`config.mk`:
```
export PLATFORM = ihp-sg13g2
export DESIGN_NAME = vga_rx_monitor
export DESIGN_NICKNAME = d
export VERILOG_FILES = /design/src/rtl/vga_rx_monitor.sv
export SDC_FILE = /design/constraint.sdc
export NUM_CORES = 1
export LEC_CHECK = 0
export BUFFER_PORTS_ARGS = -buffer_cell sg13g2_buf_2
export CAP_MARGIN = 20
export CORE_MARGIN = 25
export CORE_UTILIZATION = 53
export CTS_CLUSTER_DIAMETER = 60
export DETAILED_ROUTE_END_ITERATION = 10
export PLACE_DENSITY_LB_ADDON = 0.08
export SLEW_MARGIN = 20
export SYNTH_ARGS = -nofsm -noshare
export SYNTH_HDL_FRONTEND = slang
export SYNTH_SLANG_ARGS = --single-unit
```
`constraint.sdc`:
```
create_clock -name clk -period 1.94 [get_ports clk]
set_input_delay 0.388 -clock clk [delete_from_list [all_inputs] [get_ports clk]]
set_output_delay 0.388 -clock clk [all_outputs]
set_load 0.005 [all_outputs]
```
`src/rtl/vga_rx_monitor.sv`:
```
// vga_rx_monitor
//   Receiver for the TinyVGA PMOD bus. It recovers sync timing, pixel
//   coordinates and 6-bit colour from the packed 8-bit bus. It checks line and
//   frame lengths against the parameters, flags non-black colour during blanking
//   once locked, and produces a per-frame pixel signature.
//
//   Lock FSM states:
//     state       | meaning
//     UNLOCKED    | no frame reference yet, or a timing mismatch dropped lock
//     TRACKING    | counting consecutive clean frames toward LOCK_FRAMES
//     LOCKED      | timing matched for LOCK_FRAMES consecutive frames
//
// Ports:
//   clk        in   pixel clock (same domain as the generator)
//   rst_n      in   asynchronous active-low reset
//   vga_in     in   {hsync, B[0], G[0], R[0], vsync, B[1], G[1], R[1]}, syncs active-low
//   pix_valid  out  active pixel present on pix_x/pix_y/pix_rgb
//   pix_x      out  column of the active pixel
//   pix_y      out  row of the active pixel
//   pix_rgb    out  {R[1:0], G[1:0], B[1:0]}
//   frame_done out  one-cycle pulse at each vsync falling edge
//   frame_sig  out  signature of the last completed frame
//   locked     out  timing lock indication
//   blank_err  out  sticky: colour outside the active window while locked
//   err_count  out  saturating count of line/frame length mismatches
module vga_rx_monitor #(
  parameter int H_TOTAL     = 800,
  parameter int H_START     = 144,
  parameter int H_ACTIVE    = 640,
  parameter int V_TOTAL     = 525,
  parameter int V_START     = 34,
  parameter int V_ACTIVE    = 480,
  parameter int LOCK_FRAMES = 2
) (
  input  logic        clk,
  input  logic        rst_n,
  input  logic [7:0]  vga_in,
  output logic        pix_valid,
  output logic [9:0]  pix_x,
  output logic [9:0]  pix_y,
  output logic [5:0]  pix_rgb,
  output logic        frame_done,
  output logic [15:0] frame_sig,
  output logic        locked,
  output logic        blank_err,
  output logic [7:0]  err_count
);

  localparam logic [1:0] ST_UNLOCKED = 2'd0;
  localparam logic [1:0] ST_TRACKING = 2'd1;
  localparam logic [1:0] ST_LOCKED   = 2'd2;

  localparam logic [10:0] H_TOT  = 11'(H_TOTAL);
  localparam logic [10:0] V_TOT  = 11'(V_TOTAL);
  localparam logic [9:0]  H_LO   = 10'(H_START);
  localparam logic [9:0]  H_HI   = 10'(H_START + H_ACTIVE);
  localparam logic [9:0]  V_LO   = 10'(V_START);
  localparam logic [9:0]  V_HI   = 10'(V_START + V_ACTIVE);
  localparam logic [3:0]  LOCK_N = 4'(LOCK_FRAMES);

  logic [7:0]  r1;
  logic        hs_d, vs_d;
  logic        hs_fall, vs_fall;
  logic [9:0]  hc, vc;
  logic [9:0]  hc_inc, vc_inc, hc_cur, vc_cur;
  logic        vs_pend, vc_rst;
  logic        line_chk_en, frame_chk_en, frame_bad;
  logic        line_mm, frame_mm, mismatch;
  logic        active;
  logic [5:0]  rgb;
  logic [15:0] sig_acc, sig_next;
  logic [8:0]  err_sum;
  logic [7:0]  err_next;
  logic [1:0]  state;
  logic [3:0]  clean_cnt;

  // r1 holds the current sample; only the sync bits are needed one stage later.
  assign hs_fall = hs_d & ~r1[7];
  assign vs_fall = vs_d & ~r1[3];
  assign rgb     = {r1[0], r1[4], r1[1], r1[5], r1[2], r1[6]};
  assign locked  = (state == ST_LOCKED);

  // hc_cur/vc_cur are the coordinates of the sample now in r1; the registered
  // hc/vc trail by one, so hc+1 at an hs_fall is the length of the line just ended.
  always_comb begin
    hc_inc = (hc == 10'd1023) ? hc : hc + 10'd1;
    vc_inc = (vc == 10'd1023) ? vc : vc + 10'd1;
    vc_rst = hs_fall & vs_pend;
    hc_cur = hs_fall ? 10'd0 : hc_inc;
    vc_cur = vc;
    if (hs_fall) vc_cur = vs_pend ? 10'd0 : vc_inc;
    active = (hc_cur >= H_LO) && (hc_cur < H_HI) && (vc_cur >= V_LO) && (vc_cur < V_HI);
    line_mm  = hs_fall & line_chk_en & (({1'b0, hc} + 11'd1) != H_TOT);
    frame_mm = vc_rst & frame_chk_en & (({1'b0, vc} + 11'd1) != V_TOT);
    mismatch = line_mm | frame_mm;
    sig_next = sig_acc;
    if (active) sig_next = {sig_acc[14:0], sig_acc[15] ^ sig_acc[13]} ^ {10'b0, rgb};
    err_sum  = {1'b0, err_count} + {8'b0, line_mm} + {8'b0, frame_mm};
    err_next = err_sum[8] ? 8'hff : err_sum[7:0];
  end

  always_ff @(posedge clk or negedge rst_n) begin
    if (!rst_n) begin
      r1           <= 8'h00;
      hs_d         <= 1'b0;
      vs_d         <= 1'b0;
      hc           <= 10'd0;
      vc           <= 10'd0;
      vs_pend      <= 1'b0;
      line_chk_en  <= 1'b0;
      frame_chk_en <= 1'b0;
      frame_bad    <= 1'b0;
      pix_valid    <= 1'b0;
      pix_x        <= 10'd0;
      pix_y        <= 10'd0;
      pix_rgb      <= 6'd0;
      sig_acc      <= 16'd0;
      frame_sig    <= 16'd0;
      frame_done   <= 1'b0;
      err_count    <= 8'd0;
      blank_err    <= 1'b0;
      state        <= ST_UNLOCKED;
      clean_cnt    <= 4'd0;
    end else begin
      r1   <= vga_in;
      hs_d <= r1[7];
      vs_d <= r1[3];
      hc   <= hc_cur;
      vc   <= vc_cur;

      // A vsync fall coinciding with the consuming hs_fall re-arms for the next one.
      if (vc_rst)  vs_pend <= 1'b0;
      if (vs_fall) vs_pend <= 1'b1;

      // The first line and first frame after reset are partial, so they arm the checks.
      if (hs_fall) line_chk_en  <= 1'b1;
      if (vc_rst)  frame_chk_en <= 1'b1;

      pix_valid <= active;
      if (active) begin
        pix_x   <= hc_cur - H_LO;
        pix_y   <= vc_cur - V_LO;
        pix_rgb <= rgb;
      end

      frame_done <= vs_fall;
      if (vs_fall) begin
        frame_sig <= sig_next;
        sig_acc   <= 16'd0;
      end else begin
        sig_acc   <= sig_next;
      end

      err_count <= err_next;

      if (locked && !active && (rgb != 6'd0)) blank_err <= 1'b1;

      if (vs_fall)       frame_bad <= 1'b0;
      else if (mismatch) frame_bad <= 1'b1;

      case (state)
        ST_UNLOCKED: begin
          clean_cnt <= 4'd0;
          if (vs_fall) state <= ST_TRACKING;
        end
        ST_TRACKING: begin
          if (mismatch) begin
            clean_cnt <= 4'd0;
          end else if (vs_fall && !frame_bad) begin
            if (clean_cnt + 4'd1 >= LOCK_N) begin
              state     <= ST_LOCKED;
              clean_cnt <= 4'd0;
            end else begin
              clean_cnt <= clean_cnt + 4'd1;
            end
          end
        end
        ST_LOCKED: begin
          if (mismatch) begin
            state     <= ST_UNLOCKED;
            clean_cnt <= 4'd0;
          end
        end
        default: begin
          state     <= ST_UNLOCKED;
          clean_cnt <= 4'd0;
        end
      endcase
    end
  end

endmodule

```
Word-level counts from Yosys, hierarchy flattened:

Cells that the tools add are included.

* memory bits (writable): 0
* register bits: 109
* memories kept: 0
* bits in read-only memories: 0
* input port bits: 10
* bits in latches: 0
* output and inout bits: 54
* logic and storage cells: 95

* magnitude comparators: 5
* reductions and logical operators: 14
* add/sub/neg operators: 9
* shift-type cells: 0
* equality and inequality tests: 12
* bitwise operators: 12
* $mul: 0
* divide/modulo/power cells: 0
* muxes and demuxes: 23

Operators with widths (count)
* 10-bit 2-to-1 mux: 5
* 16-bit 2-to-1 mux: 2
* 10-bit by 1-bit adder with 11-bit output, second input constant: 2
* 11-bit by 10-bit != test with 1-bit output, second input constant: 2
* 10-bit by 1-bit adder with 10-bit output, second input constant: 2
* 10-bit == test, second input constant: 2
* 10-bit less-than comparator, second input constant: 2
* 4-bit 2-to-1 mux: 4
* 16-bit by 6-bit XOR with 16-bit output: 1
* 10-bit by 6-bit greater-or-equal comparator with 1-bit output, second input constant: 1
* 10-bit by 8-bit greater-or-equal comparator with 1-bit output, second input constant: 1
* 2-bit 2-to-1 mux: 5
* 10-bit by 6-bit subtractor with 10-bit output, second input constant: 1
* 10-bit by 8-bit subtractor with 10-bit output, second input constant: 1
* 8-bit by 1-bit adder with 9-bit output: 1
* 9-bit by 1-bit adder with 9-bit output: 1
* 8-bit 2-to-1 mux: 1
* 2-bit != test, second input constant: 4
* 4-bit one-hot mux with 2 select lines: 1
* 1-bit AND: 7
* 1-bit logical AND: 6
* 2-bit one-hot mux with 3 select lines: 1
* 6-bit nonzero test: 1
* 5-bit AND reduction: 1
* 14 further kinds: 20

Logic depth before layout (Yosys ltp):

Gate-level depths: netlist (run 1).

* depth in word-level cells: 10
* mapped depth: 14
* depth with buffers taken out: 9

Worst setup path before layout (run 1):

OpenSTA, ideal clock, no wires.

* kind: reg2reg
* start point: register vc[0]
* end point: register frame_sig[13]
* path buffers: 4
* path slack: 246 ps
* arrival: 1573 ps
* cell stages (with the launch flop): 14
* required time: 1818 ps
* cells stage by stage: dfrbpq_1 -> buf_8 -> nand4_1 -> buf_4 -> or4_1 -> nand3_1 -> inv_2 -> nor4_2 -> and3_1 -> a22oi_1 -> buf_8 -> buf_16 -> mux2_1 -> mux2_1

* word-level cells in the longest chain between the ends: 8
* elaborated cells between the ends (all ways): 10
* classes of those cells: add/sub: 1; order compare: 2; eq/ne: 1; mux: 4; reduce/logical: 2

RTL lines
* start, declared: RTL line 64 `logic [9:0] hc, vc;`
* start signal, assigned: RTL line 129 `vc <= vc_cur;`
* 10-bit by 1-bit adder with 10-bit output or 10-bit == test (tied branches): RTL line 87 `vc_inc = (vc == 10'd1023) ? vc : vc + 10'd1;`
* 10-bit 2-to-1 mux (*): RTL line 87
* 10-bit 2-to-1 mux (*) (2 in a row): RTL line 91 `if (hs_fall) vc_cur = vs_pend ? 10'd0 : vc_inc;`
* named net vc_cur[5]: RTL line 65 `logic [9:0] hc_inc, vc_inc, hc_cur, vc_cur;`
* 10-bit by 6-bit greater-or-equal comparator with 1-bit output: RTL line 92 `active = (hc_cur >= H_LO) && (hc_cur < H_HI) && (vc_cur >= V_LO) && (vc_cur < V_HI);`
* 1-bit logical AND: RTL line 92
* 1-bit logical AND (*): RTL line 92
* 16-bit 2-to-1 mux (*): RTL line 97 `if (active) sig_next = {sig_acc[14:0], sig_acc[15] ^ sig_acc[13]} ^ {10'b0, rgb};`
* end signal, assigned: RTL line 148 `frame_sig <= sig_next;`
* end, declared: RTL line 43 `output logic [15:0] frame_sig,`

Mark *: on every way through the listed nets, which the timed path passes. The rest lies on a longest branch.
A chain may end at the register's enable or synchronous reset.

Worst setup path in the final report (run 1):

* start point: register vc[4]
* end point: register frame_sig[13]

* word-level cells in the longest chain between the ends: 8
* elaborated cells between the ends (all ways): 10
* classes of those cells: add/sub: 1; order compare: 2; eq/ne: 1; mux: 4; reduce/logical: 2

RTL lines (RTL line)
* 10-bit by 1-bit adder with 10-bit output or 10-bit == test (tied branches): 87
* 10-bit 2-to-1 mux: 87
* 10-bit 2-to-1 mux: 91
* 10-bit 2-to-1 mux (*): 91
* 10-bit by 6-bit greater-or-equal comparator with 1-bit output: 92
* 1-bit logical AND: 92
* 1-bit logical AND (*): 92
* 16-bit 2-to-1 mux (*): 97

Mark *: on every way between the ends. The rest lies on a longest branch, timed or not.

==> metrics.md, run 1 <==
| Metric | Value |
|---|---|
| Yosys cell types | 35 |
| Maximum clock rate | roughly 540 MHz |
| Reg area | approximately 5200 um^2 |
| Multi-input logic area | approximately 3200 um^2 |
| Row Count | 34 |
| Failing checks | fanout limit |
| Critical Path, Cell by Cell | and4_2, nand4_1, mux2_1, a221oi_1, o21ai_1, a22oi_1, buf_8, buf_8, mux2_1, mux2_1 |
| Power per cell area | about 470 nW/um^2 |
| Placement Cell Area | roughly 9600 um^2 |
| Core box area | 16,700 um^2 |
| CTS root buf | buf_4 |
| Fin cells | around 570 |
| Die area | ~33,000 um^2 |
| RePlAce Congestion | 0.482 |
| Delay-heaviest family, CP | compound AO/OA/AOI/OAI gates |
| Vias in the first global route | around 3,600 |
| Top cell by count, worst path | mux2_1 |
| Crit Path Category | reg -> reg |
| Pre-CTS setup slack | around 0.015 ns |
| Clock Sinks | between 100 and 150 |
| Area grow syn2layout | 12.8% |
| Crit path buf inv count | 2 |
| First-pass GRT wire length | around 23,000 um |
| Sequential area share after synthesis | 0.576 |
| Clock latency at the later pin of the worst-skew pair | between 0.3 and 0.4 ns |
| Setup ws final | about 0.098 ns |
| Crit path required time | approximately 2.2 ns |
| Top-count cell post-synth | dfrbpq_1 |
| Post-DR vias/cell | roughly 6.2 |
| Final net count | between 500 and 600 |
| WL Metal3 | just under 7000 um |
| Fin Clk Skew | 0.00427 ns |
| Max cap viols | 0 |
| Largest stage delay, worst path | 0.22 ns |
| CTS H-tree depth | 4 |
| Status | finished, violations left |
| WP depth | 10 |
| Initial Util | 0.541 |
| Crit path time final | 1.84 ns |
| Share of cells above drive strength 1 | 0.183 |
| ANT cells | 0 |
| Die W | 180 um |
| Worst Path Arrival | a little over 2 ns |
| HP Class | in -> reg |
| Fin. max-slew vios | 0 |
| Largest net degree at the start of global routing | 17 |
| Yosys reg bits | approximately 110 |
| DR WL/cell | ~26 um |
| Syn Std Cell Area | 9010 um^2 |
| Final Hold Fails | 0 |
| Die height | 180 um |
| Worst Tran Pin Value | just under 0.3 ns |
| Tapcell Cnt | 0 |
| Clock Pin Slew Worst Setup and Hold Paths | 0.04 ns |
| CTS tree | built |
| WL Metal4 | between 200 and 300 um |
| Routed Antenna Nets | 0 |
| Slowest-stage cell, CP | dfrbpq_1 |
| Synth warn | 1 |
| Top post-synthesis cells by area | dfrbpq_1 (58%), mux2_1 (9.9%), buf_8 (3.1%) |
| DRT Wirelength | about 15,000 um |
| Fin crit share | 0.949 |
| Via count | 3,509 |
| Dpl hpwl | between 10,000 and 15,000 um |
| Synthesized net count | about 440 |
| Grt ovf | 0 |
| Hold path depth | 1 |
| Worst reg2reg path depth | 10 |
| Max_slew headroom | 0.883 |
| Placed insts | between 500 and 600 |
| Leakage | 466 nW |
| Pins over their fanout limit | 1 |
| CTS Buffer Depth | 2 |
| Initial drt markers | 158 |
| CTS Buf Count | 17 |
| Startpoint Class | flop |
| Post-synth top cells | dfrbpq_1 (106), mux2_1 (49), a21oi_1 (26) |
| Hold-fix buffers, CTS | 0 |
| Post-synth top flop | dfrbpq_1 |
| Peak fanout along the critical path | 8 |
| Finish-stage setup viols | 0 |
| DRT Metal2 WL | a little under 8000 um |
| Top cell type's share of synthesized area | 0.576 |
| Synthesized area per cell | 20.9 um^2 |
| Filler cell count | about 840 |
| Post-route DRC | 0 |
| GRT Util Overall | 0.0613 |
| Initial antenna violation count | 0 |
| Mapped Cells | roughly 430 |
| VDD IR-drop max | roughly 5500 uV |
| Port Buffer Count | 63 |
| Endpoint class of the critical path | flop |
| WHS | 0.137 ns |
| Initial DRT Pass Iterations | 4 |
| Final Cell Area | 10,200 um^2 |
| Ports | 64 |
| Post-synth top area cell | dfrbpq_1 |
==> registers in the layout, indices dropped and copies added (netlist names), 2 cells and up <==
signal     flops
pix_x         10
frame_sig     16
hc            10
r1             8
pix_y         10
state          2
pix_rgb        6
err_count      8
sig_acc       16
vc            10
==> timing repair <==
item / in CTS / in global routing
resized for setup: 0 / 9
endpoints found under the setup margin: 0 / 55
setup buffers: 0 / 20
==> cells in the final DEF (no fill, tap or decap), types with 3 or more instances in the layout <==
master	Yosys	routed
and4_1	6	6
and2_1	24	24
nand2b_1	9	9
o21ai_1	24	24
nand2_1	24	24
dfrbpq_1	106	104
and3_1	8	7
buf_8	12	19
nand4_1	7	7
xor2_1	10	10
nor3_1	5	5
buf_1	14	71
nor2_1	19	19
nand3_1	13	13
buf_2	4	72
xnor2_1	10	10
a21o_1	10	10
or2_1	3	3
mux2_1	49	49
nand3b_1	5	5
a221oi_1	4	4
nor2b_1	5	5
a21oi_1	26	26
inv_1	14	20
a22oi_1	4	4
==> area by class of cell <==
cell class | instances | share of cell area
Timing Repair Buffer | 147 | 0.123
Clock inverter | 6 | 0.00321
Inverter | 15 | 0.00821
Sequential cell | 106 | 0.511
Clock buffer | 17 | 0.0386
Multi-Input combinational cell | 276 | 0.315
==> power breakdown <==
group	internal, mW	total (mW)	switching, mW
sequential	3.13	3.20	0.0755
clock	0.632	1.15	0.523
combinational	0.196	0.419	0.223
==> layer usage <==
metal	share of wire	track usage
Metal2	0.52	0.149
Metal3	0.46	0.101
Metal4	0.018	0
Metal5	0	0
==> per-stage QoR <==
stage	TNS (ns)	power [mW]	utilization
6_report	0	4.78	0.610
5_1_grt	-0.0450	4.93	0.610
4_1_cts	0	4.78	0.599
3_5_place_dp	0	3.63	0.574
3_3_place_gp	0	3.62	0.574
2_1_floorplan	0	3.50	-
==> logic make-up (layout without fill, tap and decap cells) <==
family | after synthesis | in the layout | share of synthesized area
DFF | 106 | 106 | 0.576
buffers and inverters | 49 | 185 | 0.0693
muxes | 49 | 49 | 0.0987
and+or+nand+nor | 139 | 139 | 0.148
xor gates and xnor gates | 20 | 20 | 0.0322
AOI/OAI and AO/OA | 68 | 68 | 0.0757
==> path summary, 6_finish.rpt <==
check,start,to,slack (ns)
hold / removal,vga_in[1],r1[1],0.14
setup reg to reg,vc[4],frame_sig[13],0.1
max in group asynchronous,rst_n,pix_y[8],1.09
setup / recovery,vc[4],frame_sig[13],0.1
min in group asynchronous,rst_n,r1[3],0.29
hold reg to reg,r1[3],vs_d,0.21
Note: power is estimated with default switching activity, not from simulation.
==> run 2, diff against run 1 <==
--- a/config.mk
+++ b/config.mk
@@ -7,8 +7,10 @@
 export LEC_CHECK = 0
 export BUFFER_PORTS_ARGS = -buffer_cell sg13g2_buf_2
 export CAP_MARGIN = 20
+export CELL_PAD_IN_SITES_DETAIL_PLACEMENT = 1
+export CELL_PAD_IN_SITES_GLOBAL_PLACEMENT = 2
 export CORE_MARGIN = 25
-export CORE_UTILIZATION = 53
+export CORE_UTILIZATION = 41
 export CTS_CLUSTER_DIAMETER = 60
 export DETAILED_ROUTE_END_ITERATION = 10
 export PLACE_DENSITY_LB_ADDON = 0.08
==> metrics.md, run 2 (same netlist as run 1, synthesis figures left out) <==
| Metric | Value |
|---|---|
| Fin crit share | 0.979 |
| Post-DR vias/cell | around 6 |
| Failing checks | fanout limit |
| Initial Util | 0.426 |
| Share of cells above drive strength 1 | 0.204 |
| GRT Util Overall | 0.0585 |
| Vias in the first global route | 3,813 |
| Maximum clock rate | approximately 530 MHz |
| Via count | 3,438 |
| Fin Clk Skew | roughly 0.011 ns |
| VDD IR-drop max | roughly 16,000 uV |
| Area grow syn2layout | 16.9% |
| Final net count | ~570 |
| DRT Wirelength | approximately 17,000 um |
| Tapcell Cnt | 0 |
| Routed Antenna Nets | 0 |
| HP Class | in -> reg |
| CTS tree | built |
| Filler cell count | 1,354 |
| Worst Path Arrival | 2.07 ns |
| Clock Sinks | between 100 and 150 |
| Reg area | 5200 um^2 |
| Max_slew headroom | 0.847 |
| Clock Pin Slew Worst Setup and Hold Paths | around 0.03 ns |
| Initial drt markers | approximately 180 |
| Post-route DRC | 0 |
| CTS root buf | buf_8 |
| Leakage | about 690 nW |
| ANT cells | 0 |
| Crit path required time | roughly 2.1 ns |
| Crit path time final | 1.90 ns |
| Commonest non-fill, non-tap cells in the layout | dfrbpq_1 (101), buf_2 (74), buf_1 (62) |
| Endpoint class of the critical path | flop |
| Fin cells | 563 |
| Die height | around 200 um |
| Initial antenna violation count | 0 |
| Fin. max-slew vios | 0 |
| Hold path depth | 1 |
| DR WL/cell | 30.3 um |
| CTS Buffer Depth | 2 |
| Power per cell area | between 500 and 600 nW/um^2 |
| Power Total | about 5.5 mW |
| Pins over their fanout limit | 1 |
| Startpoint Class | flop |
| Die area | just under 40,000 um^2 |
| Max cap viols | 0 |
| Placed insts | ~530 |
| Worst reg2reg path depth | 12 |
| Setup TNS | 0 ns |
| Peak fanout along the critical path | 7 |
| CTS Buf Count | 17 |
| Finish-stage setup viols | 0 |
| RePlAce Congestion | approximately 0.50 |
| Die W | 198 um |
| Status | finished, violations left |
| Initial DRT Pass Iterations | 4 |
| CTS H-tree depth | 4 |
| Core box area | ~21,000 um^2 |
| Biggest regs | frame_sig: 16 flops, sig_acc: 16 flops |
| Clock latency at the later pin of the worst-skew pair | roughly 0.30 ns |
| Port Buffer Count | 63 |
| Ports | 64 |
| First-pass GRT wire length | around 26,000 um |
| Final Hold Fails | 0 |
| Worst Tran Pin Value | 0.384 ns |
| Largest net degree at the start of global routing | 17 |
| Multi-input logic area | between 3000 and 4000 um^2 |
| Crit Path Category | reg -> reg |
| Row Count | 38 |
| Grt ovf | 0 |
| Commonest non-fill, non-tap cell in the layout | dfrbpq_1 |
| Dpl hpwl | approximately 13,000 um |
[run 2: changes by cell type in the layout (fill, tap and decap cells not counted), sizes merged]
cell | previous run | this run
buf | 164 | 160
[run 2: where the power goes]
part / total [mW] / switching, mW / internal, mW
clock network: 1.87 / 0.625 / 1.24
registers: 3.22 / 0.0861 / 3.14
logic: 0.421 / 0.220 / 0.200
total: 5.51 / 0.931 / 4.58
[run 2: layer usage]
metal | vias up | wire length [um] | global-route usage
Metal1 | 1833 | - | -
Metal4 | 0 | 296 | 0.000339
Metal5 | - | 0 | 0
Metal2 | 1563 | 9370 | 0.144
Metal3 | 42 | 7410 | 0.0951
[run 2: what timing repair did]
item,in CTS,in global routing
endpoints found under the hold margin,0,0
hold buffers,0,0
setup buffers,1,12
setup endpoints to repair,8,52
gates resized for setup,2,16
pin swaps,2,11
[run 2: critical path, stage by stage (launching register included)]
cell and delay (ns):
dfrbpq_2 0.22, nand4_1 0.17, buf_1 0.15, nor2_1 0.10
a221oi_1 0.10, buf_2 0.12, nor4_2 0.15, and3_1 0.16
a22oi_1 0.10, buf_8 0.12, buf_2 0.11, nor3_1 0.15
a21o_1 0.12
[run 2: area by class of cell]
type	instances	share of cell area
Clock buffer	17	0.0711
Clock inverter	6	0.00310
Sequential cell	106	0.494
Multi-Input combinational cell	276	0.305
Inverter	15	0.00792
Timing Repair Buffer	143	0.119
[run 2: final timing paths]
path	slack (ns)	end	start
max in group asynchronous	1.07	frame_sig[4]	rst_n
min reg2reg	0.20	vs_d	r1[3]
max	0.04	pix_y[5]	vc[2]
min in group asynchronous	0.33	frame_sig[9]	rst_n
max reg2reg	0.04	pix_y[5]	vc[2]
min	0.18	r1[4]	vga_in[4]
[run 2: through the flow]
| stage | setup WS (ns) | instance area, um^2 | hold slack (ns) | utilization |
|---|---|---|---|---|
| finish | 0.0408 | 10500 | 0.177 | 0.498 |
| global route | -0.0433 | 10500 | 0.142 | 0.498 |
| CTS | 0.0115 | 10400 | 0.153 | 0.491 |
| detailed placement | -0.00707 | 9590 | 0.196 | 0.453 |
| global placement | 0.0600 | 9590 | 0.198 | 0.453 |
| floorplan | 0.246 | 9010 | 0.191 | - |
==> run 3, diff against run 2 <==
==> constraint.sdc (replaced) <==
create_clock -name clk -period 2 [get_ports clk]
set_input_delay 0.4 -clock clk [delete_from_list [all_inputs] [get_ports clk]]
set_output_delay 0.4 -clock clk [all_outputs]
set_load 0.005 [all_outputs]
==> metrics.md, run 3 (same netlist as run 1, synthesis figures left out) <==
| Metric | Value |
|---|---|
| Worst Tran Pin Value | around 0.37 ns |
| Die height | 198 um |
| CTS tree | built |
| Max_slew headroom | 0.851 |
| Filler cell count | roughly 1,400 |
| Fin crit share | 0.953 |
| Power Total | 5.35 mW |
| Finish-stage setup viols | 0 |
| Grt ovf | 0 |
| Fin. max-slew vios | 0 |
| Leakage | between 600 and 700 nW |
| Combinational Power Share | 0.075 |
| Initial DRT Pass Iterations | 4 |
| Share of cells above drive strength 1 | 0.179 |
| Pins over their fanout limit | 1 |
| Clock latency at the later pin of the worst-skew pair | approximately 0.3 ns |
| Fin Clk Skew | approximately 0.0035 ns |
| RePlAce Congestion | ~0.50 |
| DRT Wirelength | about 17,000 um |
| Power per cell area | ~510 nW/um^2 |
| Sw Share | 0.169 |
| Vias in the first global route | roughly 3,800 |
| HP Class | in -> reg |
| FF-to-FF setup slack | ~0.094 ns |
| Area grow syn2layout | 16.2% |
| Biggest regs | frame_sig: 16 flops, sig_acc: 16 flops |
| Die area | between 30,000 and 40,000 um^2 |
| VDD IR-drop max | roughly 6700 uV |
| Ports | 64 |
| Crit path required time | approximately 2.2 ns |
| Reg area | between 5000 and 6000 um^2 |
| Crit Path Category | reg -> reg |
| Status | finished, violations left |
| Largest net degree at the start of global routing | 17 |
| GRT Util Overall | 0.0590 |
| Initial antenna violation count | 0 |
| Switch Pwr | around 910 uW |
| Failing checks | fanout limit |
| Initial Util | 0.426 |
| Dpl hpwl | roughly 13,000 um |
| CTS root buf | buf_8 |
| Peak fanout along the critical path | 7 |
| Clock Pin Slew Worst Setup and Hold Paths | around 0.030 ns |
| Initial drt markers | approximately 150 |
| Post-route DRC | 0 |
| Port Buffer Count | 63 |
| DRT Metal2 WL | 9170 um |
| Sequential share of power | 0.585 |
| DR WL/cell | between 30 and 40 um |
| Tapcell Cnt | 0 |
| Core box area | about 21,000 um^2 |
| Commonest non-fill, non-tap cells in the layout | dfrbpq_1 (102), buf_1 (71), buf_2 (67) |
| Clk pwr share | 0.340 |
| Final Hold Fails | 0 |
| WHS | about 0.19 ns |
| WL Metal4 | around 85 um |
| CTS Buf Count | 17 |
| Crit path time final | ~1.9 ns |
| Internal power | 4.44 mW |
| Row Count | 38 |
| Endpoint class of the critical path | flop |
| ANT cells | 0 |
| Post-DR vias/cell | roughly 6.2 |
| WL Metal3 | 7650 um |
| Multi-input logic area | approximately 3200 um^2 |
| Startpoint Class | flop |
| Routed Antenna Nets | 0 |
| Clock Sinks | approximately 110 |
| First-pass GRT wire length | 26,500 um |
| CTS H-tree depth | 4 |
| Via count | approximately 3,500 |
| Max cap viols | 0 |
| Die W | roughly 200 um |
| Final net count | between 500 and 600 |
| CTS Buffer Depth | 2 |
| Commonest non-fill, non-tap cell in the layout | dfrbpq_1 |
| Worst Path Arrival | 2.09 ns |
| Maximum clock rate | between 500 and 600 MHz |
==> run 3: changes by cell type in the layout (fill, tap and decap cells not counted) <==
cell      delta
a21oi_1      +1
mux2_2       -1
nand2_1      +1
and3_1       +1
and3_2       -1
dfrbpq_2     -1
a21oi_2      -1
mux2_1       +1
dfrbpq_1     +1
nand2_2      -1
buf_1        +9
buf_8        -2
buf_2        -7
==> run 3: power groups by stage <==
stage | Sequential, mW | Clock (mW) | Combinational, mW
3_5_place_dp | 3.15 | 0 | 0.381
6_report | 3.13 | 1.82 | 0.403
2_1_floorplan | 3.12 | 0 | 0.278
5_1_grt | 3.14 | 1.94 | 0.459
4_1_cts | 3.13 | 1.85 | 0.383
3_3_place_gp | 3.15 | 0 | 0.376
==> run 3: stage by stage <==
step,utilization,instance area (um^2),instances,setup TNS [ns],worst slack [ns]
floorplan,-,9010,431,0,0.306
global placement,0.451,9550,525,-0.203,-0.0292
detailed placement,0.451,9550,525,-0.0330,-0.0111
CTS,0.489,10300,550,0,0.0230
global route,0.495,10500,563,-0.408,-0.0457
finish,0.495,10500,563,0,0.0939
==> run 3: worst max-delay path: stages (launching register included) <==
cell	delay (ns)
dfrbpq_2	0.22
nand4_1	0.15
buf_1	0.11
buf_1	0.10
nor4_2	0.17
nor3_2	0.08
a221oi_1	0.13
o21ai_1	0.12
a22oi_1	0.13
buf_4	0.15
buf_4	0.13
mux2_1	0.18
mux2_1	0.12
==> run 3: worst paths after layout <==
path	start	end	depth (start not counted)
setup / recovery	vc[2]	frame_sig[1]	12
hold / removal	vga_in[0]	r1[0]	1
setup reg to reg	vc[2]	frame_sig[1]	12
hold reg to reg	r1[3]	vs_d	0
max in group asynchronous	rst_n	vc[7]	3
min in group asynchronous	rst_n	pix_x[5]	2
==> run 3: area by class of cell <==
class	count	share of cell area
clock buffer	17	0.0715
clock inverter	6	0.00312
inverter	15	0.00797
multi-input combinational	276	0.306
sequential	106	0.496
timing repair buffer	143	0.115
==> run 3: layer usage <==
metal / share of wire / GRT usage
Metal5: 0.00053 / 0
Metal3: 0.45 / 0.0978
Metal4: 0.0050 / 0
Metal2: 0.54 / 0.143
==> run 3: what timing repair did <==
action,CTS,global route
setup buffers,2,13
endpoints found under the hold margin,0,0
pin swaps,1,7
hold buffers,0,0
gates resized for setup,0,8
endpoints found under the setup margin,10,53
